--- src/rtl/writeback_queue.sv ---
// writeback_queue: in-order FIFO of pending register-file writebacks with per-register pending flags.
// Ports:
//   clk, reset        clock and asynchronous active-low reset
//   inValid/inReady   producer handshake; inIsVec, inReg, inData describe the result offered
//   flush, hold       flush empties the queue at the next edge; hold pauses draining only
//   regWrEnSc/Vec     write strobes for the head entry; regToWrite and dataIn carry its index and data
//   pendingSc/Vec     one flag per register with a queued write of that kind
//   count             number of occupied entries
module writeback_queue #(
   parameter int registerSize  = 8,
   parameter int vecSize       = 16,
   parameter int selectionBits = 4,
   parameter int DEPTH         = 4
) (
   input  logic                              clk,
   input  logic                              reset,
   input  logic                              inValid,
   output logic                              inReady,
   input  logic                              inIsVec,
   input  logic [selectionBits-1:0]          inReg,
   input  logic [vecSize*registerSize-1:0]   inData,
   input  logic                              flush,
   input  logic                              hold,
   output logic                              regWrEnSc,
   output logic                              regWrEnVec,
   output logic [selectionBits-1:0]          regToWrite,
   output logic [vecSize*registerSize-1:0]   dataIn,
   output logic [(1<<selectionBits)-1:0]     pendingSc,
   output logic [(1<<selectionBits)-1:0]     pendingVec,
   output logic [$clog2(DEPTH):0]            count
);
   localparam int PW = $clog2(DEPTH);
   localparam logic [PW:0] FULL = (PW+1)'(DEPTH);
   logic [PW-1:0] rd_ptr, wr_ptr;
   logic [DEPTH-1:0] valid;
   logic ent_vec [DEPTH];
   logic [selectionBits-1:0] ent_reg [DEPTH];
   logic [vecSize*registerSize-1:0] ent_data [DEPTH];
   logic enq, deq;
   assign inReady = (count != FULL) && !flush;
   assign enq = inValid && inReady;
   assign deq = (count != '0) && !hold && !flush;
   assign regWrEnSc = deq && !ent_vec[rd_ptr];
   assign regWrEnVec = deq && ent_vec[rd_ptr];
   assign regToWrite = deq ? ent_reg[rd_ptr] : '0;
   assign dataIn = deq ? ent_data[rd_ptr] : '0;
   always_comb begin
      pendingSc = '0;
      pendingVec = '0;
      for (int i = 0; i < DEPTH; i++)
         if (valid[i]) begin
            if (ent_vec[i]) pendingVec[ent_reg[i]] = 1'b1;
            else pendingSc[ent_reg[i]] = 1'b1;
         end
   end
   // Control state; enqueue and dequeue never touch the same slot since 0 < count < DEPTH when both fire.
   always_ff @(posedge clk or negedge reset)
      if (!reset) begin
         rd_ptr <= '0;
         wr_ptr <= '0;
         valid <= '0;
         count <= '0;
      end else if (flush) begin
         rd_ptr <= '0;
         wr_ptr <= '0;
         valid <= '0;
         count <= '0;
      end else begin
         if (enq) begin
            wr_ptr <= wr_ptr + 1'b1;
            valid[wr_ptr] <= 1'b1;
         end
         if (deq) begin
            rd_ptr <= rd_ptr + 1'b1;
            valid[rd_ptr] <= 1'b0;
         end
         count <= count + {{PW{1'b0}}, enq} - {{PW{1'b0}}, deq};
      end
   // Payload storage is qualified by valid/count, so it carries no reset.
   always_ff @(posedge clk)
      if (enq) begin
         ent_vec[wr_ptr] <= inIsVec;
         ent_reg[wr_ptr] <= inReg;
         ent_data[wr_ptr] <= inData;
      end
endmodule

--- config.mk ---
export PLATFORM = ihp-sg13g2
export DESIGN_NAME = writeback_queue
export DESIGN_NICKNAME = d
export VERILOG_FILES = /design/src/rtl/writeback_queue.sv
export SDC_FILE = /design/constraint.sdc
export NUM_CORES = 1
export LEC_CHECK = 0
export ABC_CLOCK_PERIOD_IN_PS = 1700
export BUFFER_PORTS_ARGS = -buffer_cell sg13g2_buf_2
export CAP_MARGIN = 5
export CORE_UTILIZATION = 58
export CTS_CLUSTER_DIAMETER = 150
export CTS_CLUSTER_SIZE = 8
export DETAILED_ROUTE_END_ITERATION = 16
export PLACE_DENSITY = 0.79
export SLEW_MARGIN = 20
export SYNTH_ARGS = -nofsm -noshare
export SYNTH_HDL_FRONTEND = slang
export SYNTH_SLANG_ARGS = --single-unit
--- constraint.sdc ---
create_clock -name clk -period 1.7 [get_ports clk]
set_input_delay 0.34 -clock clk [delete_from_list [all_inputs] [get_ports clk]]
set_output_delay 0.34 -clock clk [all_outputs]
set_load 0.02 [all_outputs]
; ---- Word-level counts from Yosys, hierarchy flattened
; Memory sizes are Yosys's and may differ from the RTL's.
; Index checks and enable logic that the tools add are counted.
[word_totals]
register_bits = 11
ram_bits = 532
out_inout_bits = 170
memories = 3
[mem_list]
columns = name, words, width, rd, rd_clocked_by_memory_dff, wr, line_no
row1 = ent_data, 4, 128, 1, 0, 1, 38  ; logic [vecSize*registerSize-1:0] ent_data [DEPTH];
row2 = ent_reg, 4, 4, 5, 0, 1, 37  ; logic [selectionBits-1:0] ent_reg [DEPTH];
row3 = ent_vec, 4, 1, 5, 0, 1, 36  ; logic ent_vec [DEPTH];
[op_classes]
add_sub_neg = 4
order_cmp = 12
n_eq_ne = 1
n_mux = 41
n_bitwise = 9
reduce_logical = 18
[ops]
columns = operator, n
row1 = two-way mux 16 bit, 16
row2 = two-way mux 128 bit, 1
row3 = bitwise OR 16 bit, 6
row4 = "less-than comparator 4 x 5 -> 1 bit, second input constant", 4
row5 = two-way mux 4 bit, 5
row6 = demux 1 bit (select 4 bit), 4
row7 = ">= comparator 4 x 1 -> 1 bit, second input constant", 4
row8 = logical AND 1 bit, 12
row9 = two-way mux 1 bit, 8
row10 = two-way mux 2 bit, 4
row11 = "less-than comparator 2 x 3 -> 1 bit, second input constant", 2
row12 = "adder 2 x 1 -> 2 bit, second input constant", 2
row13 = AND 4 bit, 1
row14 = demux 1 bit (select 2 bit), 2
row15 = ">= comparator 2 x 1 -> 1 bit, second input constant", 2
row16 = inverter 4 bit, 1
row17 = bitwise OR 4 bit, 1
row18 = nonzero test 2 bit, 2
row19 = adder 3 x 1 -> 3 bit, 1
row20 = logical NOT 1 bit, 3
row21 = two-way mux 3 bit, 1
row22 = "!= test 3 bit, second input constant", 1
row23 = nonzero test 3 bit, 1
row24 = subtractor 3 x 1 -> 3 bit, 1

; ---- Depth between registers and ports, before layout
; Gate-level depths: netlist of run 1.
[logic_depth]
word_depth = 15
depth_mapped = 9
depth_no_buf = 4

; ---- Least setup slack after synthesis of run 1
; Ideal clock, no wire load.
[synth_timing]
path_type = register to output
start = register rd_ptr[1]
end = output dataIn[10]
arrival_time_ns = 0.995
t_required_ns = 1.360
path_slack_ns = 0.365
stages_incl_launch_ff = 5
path_buffers = 2
path_cell_list = dfrbpq_1 -> buf_2 -> buf_1 -> mux4_1 -> and2_1
[synth_between]
elab_chain_cells = 2
[synth_lines]
columns = item, line_no
row1 = "start, declared", 34  ; logic [PW-1:0] rd_ptr, wr_ptr;
row2 = "start signal, assigned", 74  ; rd_ptr <= rd_ptr + 1'b1;
row3 = memory read (4 x 128 bit), --
row4 = two-way mux 128 bit, 46  ; assign dataIn = deq ? ent_data[rd_ptr] : '0;
row5 = "end, declared", 27  ; output logic [vecSize*registerSize-1:0] dataIn,
; Every way passes these cells.

; ---- Final worst setup path of run 1
[layout_timing]
start = register rd_ptr[1]
end = output dataIn[16]
; The elaborated chain is that of the path after synthesis.

==> results of run 1 <==
[layout by cell type (no fill, tap or decap)]
cell        n
buf_4      33
nand3b_1    2
nor2_1     19
a21oi_1     2
and3_1      3
inv_1      15
xor2_1      1
a221oi_1    5
nor2_2      8
and2_2      1
nand2_1    40
nand2b_2    1
buf_1      91
nand4_1     3
or3_1       1
buf_8      41
mux2_1    532
nor2b_1     2
xnor2_1     2
nor2b_2    21
tiehi     532
a21o_1      1
mux4_1    133
nor3_1      2
o21ai_1     4
a21oi_2     1
dfrbpq_1  537
buf_16    103
nand2b_1   11
and2_1    137
buf_2     356
nand3_1     5
dfrbpq_2    6
a22oi_1    65
nor3_2     10
[routing by layer]
layer   vias up  wire, um  global-route usage [%]
Metal1     8344         -                       -
Metal2     7617     47300                    27.6
Metal3      420     38900                    18.0
Metal4       56      2220                   0.214
Metal5        -       710                   0.226
[layout make-up]
type                    count  area [sq um]  area share (%)
multi-input cells        1012         18100            30.9
clock buffers              97          4400            7.50
tie cells                 532          3860            6.58
repair buffers            527          5610            9.56
flip-flops and latches    543         26600            45.3
inverters                  14          76.2           0.130
clock inverters             1          5.44         0.00927
[cell usage after synthesis (2+ instances only)]
master / instances
inv_1: 14
nand3_1: 5
and3_1: 3
nand2_1: 40
nor2b_1: 23
buf_4: 21
and2_1: 138
mux2_1: 532
xnor2_1: 2
nand3b_1: 2
dfrbpq_1: 543
nor2_1: 26
a22oi_1: 65
a21oi_1: 2
a221oi_1: 5
mux4_1: 133
buf_2: 39
nor3_1: 11
nand4_1: 3
nand2b_1: 12
buf_8: 39
buf_1: 58
o21ai_1: 4
[power groups by stage]
| stage | clock network [mW] | logic [mW] | registers (mW) |
|---|---|---|---|
| 6_report | 12.2 | 4.49 | 23.2 |
| 3_5_place_dp | 0 | 4.24 | 23.3 |
| 4_1_cts | 12.3 | 4.35 | 23.2 |
| 5_1_grt | 12.7 | 4.85 | 23.5 |
| 2_1_floorplan | 0 | 3.49 | 22.7 |
| 3_3_place_gp | 0 | 4.14 | 23.2 |
[stage by stage]
| step | util (%) | TNS, ps | worst slack, ps | cell area [sq um] |
|---|---|---|---|---|
| floorplan | - | 0 | 365 | 50500 |
| global route | 74.1 | -296 | -32.1 | 58700 |
| detailed placement | 67.4 | 0 | 8.21 | 53400 |
| CTS | 73.4 | -7.61 | -7.61 | 58100 |
| finish | 74.1 | 0 | 39.6 | 58700 |
| global placement | 67.4 | 0 | 51.4 | 53400 |
[worst min path at each step]
stage	from	end	slack [ps]	depth (start not counted)
finish	inData[62]	ent_data[3][62]$_DFFE_PP_	230	2
floorplan	valid[1]$_DFF_PN0_	valid[1]$_DFF_PN0_	290	2
global placement	ent_data[2][75]$_DFFE_PP_	ent_data[2][75]$_DFFE_PP_	310	1
CTS	inData[70]	ent_data[3][70]$_DFFE_PP_	170	2
detailed placement	ent_data[0][11]$_DFFE_PP_	ent_data[0][11]$_DFFE_PP_	310	1
global route	inData[58]	ent_data[3][58]$_DFFE_PP_	170	2
[cell families after synthesis]
kind of cell,share of synthesized area (%)
buffers and inverters,4.45
other,0.0156
xor gates and xnor gates,0.0934
and+or+nand+nor,5.00
AOI/OAI and AO/OA,1.84
DFF,57.0
muxes,31.6
[what timing repair did]
action	4_1_cts	5_1_grt
pin swaps	1	5
endpoints found under the hold margin	0	0
gates cloned	0	0
setup buffers	2	14
gates resized for setup	47	73
endpoints found under the setup margin	146	128
==> flow_summary.json, run 1 <==
{
  "status": "finished with violations",
  "violations": "max-fanout violations",
  "p_int_mw": 33.0,
  "die_w_um": 319,
  "fp.coreArea_sq_um": 79200,
  "diodes": 0,
  "reg2reg_depth": 7,
  "dp_cells": 2611,
  "root_buffer": "buf_16",
  "finalHoldViolations": 0,
  "synth_seq_cells": 543,
  "cp_max_fo": 8,
  "required_ps": 1360,
  "max_slew.worst_pin.slew_ps": 299,
  "n_fill_cell": 2955,
  "power_frac_comb_pct": 11.2,
  "clk_latency_ps": 320,
  "clock.fmax_ghz": 0.602,
  "cp-endpoint": "dataIn[16]",
  "numCtsBuffers": 85,
  "slew_violations": 0,
  "power.total_mw": 39.9,
  "drc": 0,
  "gp_congestion": 0.595,
  "routed_wl_um": 89100,
  "skew_ps": 8.58,
  "critPathLaunch": "rd_ptr[1]$_DFFE_PN0P_",
  "crit_arrival_ps": 1320,
  "num_rows": 74,
  "drive_gt1_share_pct": 21.3,
  "start_util_pct": 58.9,
  "cp-start-kind": "register",
  "max_stage_delay_ps": 300,
  "cts_tree": "done",
  "rrSetupSlack_ps": 210,
  "track_usage_pct": 11.3,
  "drv_fanout": 1,
  "whs_ps": 232,
  "drv_cap": 0,
  "hpwl_um": 67400,
  "leakage_nw": 1810,
  "cp-end-kind": "output port",
  "cp_num_cells": 5,
  "syn_avg_cell_area_sq_um": 27.0,
  "die-area_sq_um": 101000,
  "ys_top_cells_by_area": "dfrbpq_1 (57%), mux2_1 (21%), mux4_1 (11%)",
  "drtIter0Drc": 907,
  "synthFlopType": "dfrbpq_1",
  "synthDistinctLibCells": 30,
  "ys_seq_area_share_pct": 57.0,
  "clkPwrFrac_pct": 30.6,
  "ios": 308,
  "viasPerCell": 6.03,
  "cpMostUsedCell": "buf_2",
  "ir_worst_vdd_mv": 10.5,
  "area_growth_pct": 25.8,
  "taps": 0,
  "maxSlewHeadroom_pct": 88.1,
  "dieHeight_um": 319,
  "powerDensity_nw_per_um2": 680,
  "synth_top_area_share_pct": 57.0,
  "grt_remaining_overflow": 0,
  "ant_nets": 0,
  "port_buffers": 307,
  "crit_buf_inv": 3,
  "synth_area_sq_um": 46600,
  "reg2reg_to": "ent_reg[1][1]$_DFFE_PP_",
  "dr_total_vias": 16400,
  "grt_max_degree": 17,
  "largest_register_ffs": 512,
  "min_path_type": "input port to register",
  "yosys_warnings": 1,
  "netlist_instances": 1727,
  "instances_no_fill": 2726,
  "final_nets": 2853,
  "cpMaxStageDelayCell": "mux4_1",
  "min_period_ps": 1660,
  "seqPwrFrac_pct": 58.2,
  "clk_pin_slew_ps": 20,
  "setup_violations": 0,
  "yosysTopAreaCell": "dfrbpq_1",
  "drt_first_pass_iters": 5,
  "antenna_found_initial": 0,
  "critical_path.top_delay_family": "buffers and inverters",
  "grt_setup_unrepaired": "true",
  "fin_crit_sh_pct": 97.7,
  "grt_pass1_vias": 18100,
  "grt_pass1_wl_um": 135000,
  "clk_path_buf_depth": 3,
  "hold_buffers": 0,
  "cts.sinks": 543,
  "htree_levels": 4,
  "post_drt_wl_per_cell_um": 32.7,
  "p_sw_share_pct": 17.3,
  "p_sw_mw": 6.92,
  "critPathKind": "register to output port",
  "rr_startpoint": "count[2]$_DFF_PN0_",
  "cp_cell_sequence": "buf_8 > buf_2 > mux4_1 > and2_1 > buf_2"
}
Note: power is estimated with default switching activity, not from simulation.
==> run 2: changes to the inputs <==
CORE_ASPECT_RATIO = 0.8   (was unset)
CORE_UTILIZATION = 59   (was 58)
CTS_BUF_LIST = sg13g2_buf_4 sg13g2_buf_8   (was unset)
PLACE_DENSITY = 0.8   (was 0.79)
==> run 2 against run 1 <==
Compared with the run above: critical endpoint is now regWrEnSc; core utilization is 0.81 points higher; non-clock buffer count is 32 higher; global-route usage is 0.15 points higher; the run still ends with max-fanout violations unresolved; final cell count is 1.2% higher; hold slack worse by 45 ps; sequential power hardly changed; setup slack worse by 7.9 ps.
==> flow_summary.json, run 2 (same netlist as run 1, synthesis figures left out) <==
{
  "final.setup.worst_slack_ps": 31.7,
  "post-route-util_pct": 74.9,
  "rrSetupSlack_ps": 210,
  "drive_gt1_share_pct": 24.1,
  "antenna_found_initial": 0,
  "seqPwrFrac_pct": 65.8,
  "start_util_pct": 59.6,
  "drt_first_pass_iters": 4,
  "leakage_nw": 1760,
  "area_growth_pct": 25.8,
  "largest_register_ffs": 512,
  "p_sw_mw": 6.23,
  "multi_input_area_sq_um": 18300,
  "num_rows": 66,
  "critical_path.top_delay_family": "buffers and inverters",
  "track_usage_pct": 11.4,
  "power_frac_comb_pct": 13.2,
  "p_sw_share_pct": 17.7,
  "finalHoldViolations": 0,
  "violations": "max-fanout violations",
  "regArea_sq_um": 26600,
  "setup_tns_ps": 0,
  "clk_pin_slew_ps": 30,
  "pre_cts_slack_ps": 16.9,
  "clock.fmax_ghz": 0.599,
  "final_cell_mix": "mux2_1 (532), tiehi (532), dfrbpq_1 (526)",
  "cp-end-kind": "output port",
  "min_period_ps": 1670,
  "gp_congestion": 0.569,
  "clkPwrFrac_pct": 21.0,
  "grt_pass1_vias": 17900,
  "rr_startpoint": "count[1]$_DFF_PN0_",
  "power.total_mw": 35.3,
  "p_int_mw": 29.1,
  "fin_crit_sh_pct": 98.1,
  "clk_latency_ps": 360,
  "htree_levels": 4,
  "viasPerCell": 6.00,
  "cts.sinks": 543,
  "n_fill_cell": 2926,
  "dieHeight_um": 286,
  "ant_nets": 0,
  "powerDensity_nw_per_um2": 601,
  "reg2reg_to": "ent_data[1][17]$_DFFE_PP_",
  "cp-start-kind": "register",
  "die-area_sq_um": 100000,
  "drv_fanout": 1,
  "drv_cap": 0,
  "cts_tree": "done",
  "hold_buffers": 0,
  "setup_violations": 0,
  "hpwl_um": 67900,
  "taps": 0,
  "fp.coreArea_sq_um": 78300,
  "skew_ps": 7.77,
  "slew_violations": 0,
  "required_ps": 1360,
  "ir_worst_vdd_mv": 8.58,
  "grt_setup_unrepaired": "true",
  "drc": 0,
  "cp_max_fo": 7,
  "final_nets": 2885,
  "cpMaxStageDelayCell": "dfrbpq_2",
  "port_buffers": 307,
  "status": "finished with violations",
  "cp_cell_sequence": "nor3_2 > nor3_2 > buf_8 > buf_16 > buf_1 > nor2b_2 > buf_2",
  "instances_no_fill": 2758,
  "post_drt_wl_per_cell_um": 32.7,
  "die_w_um": 349,
  "max_slew.worst_pin.slew_ps": 299,
  "cpMostUsedCell": "nor3_2",
  "crit_arrival_ps": 1330,
  "routed_wl_um": 90300,
  "dr_total_vias": 16500,
  "numCtsBuffers": 85,
  "min_path_type": "input port to asynchronous set/reset pin",
  "grt_max_degree": 17,
  "crit_buf_inv": 4,
  "max_stage_delay_ps": 200,
  "reg2reg_depth": 8,
  "dp_cells": 2617,
  "drtIter0Drc": 1009,
  "ios": 308,
  "maxSlewHeadroom_pct": 88.1,
  "grt_pass1_wl_um": 135000,
  "clk_path_buf_depth": 3,
  "root_buffer": "buf_8",
  "critPathKind": "register to output port",
  "diodes": 0,
  "grt_remaining_overflow": 0
}
-- run 2: timing repair --
item                                    4_1_cts  5_1_grt
resized for setup                           152      153
endpoints found under the setup margin      163      168
setup buffers                                27       24
pin swaps                                     8       26
hold endpoints to repair                      0        0
-- run 2: through the flow --
step | area, sq um | hold slack, ps
final | 58700 | 187
after global routing | 58700 | 125
after CTS | 57300 | 134
after detailed placement | 53600 | 309
after global placement | 53600 | 308
after floorplan | 50500 | 292
-- run 2: layout make-up --
class	count	share of cell area, %
multi-input cells	1012	31.1
repair buffers	559	12.8
tie cells	532	6.58
flip-flops and latches	543	45.4
clock buffers	97	3.90
inverters	14	0.130
clock inverters	1	0.00928
-- run 2: worst max-delay path by stage --
stage                               to             startpoint  cells after the start  slack, ps
after floorplan             dataIn[10]  rd_ptr[1]$_DFFE_PN0P_                      4        370
after global placement      dataIn[85]                  flush                      7         80
after detailed placement    dataIn[54]                  flush                      7         20
after CTS                 pendingSc[8]     valid[0]$_DFF_PN0_                      5        -40
after global routing        dataIn[61]  rd_ptr[1]$_DFFE_PN0P_                      5        -80
final                        regWrEnSc     count[0]$_DFF_PN0_                      7         30
-- run 2: routing by layer --
metal,vias to the layer above,GRT usage [%],routed length (um)
Metal5,-,0.0308,272
Metal4,41,0.559,3470
Metal2,7634,28.5,48900
Metal1,8413,-,-
Metal3,459,17.8,37700
-- run 2: power by group through the flow --
stage	Sequential [mW]	Combinational (mW)	Clock (mW)
after floorplan	22.7	3.49	0
after global routing	23.5	5.03	7.93
final	23.2	4.67	7.39
after CTS	23.2	4.46	7.43
after detailed placement	23.3	4.26	0
after global placement	23.2	4.14	0
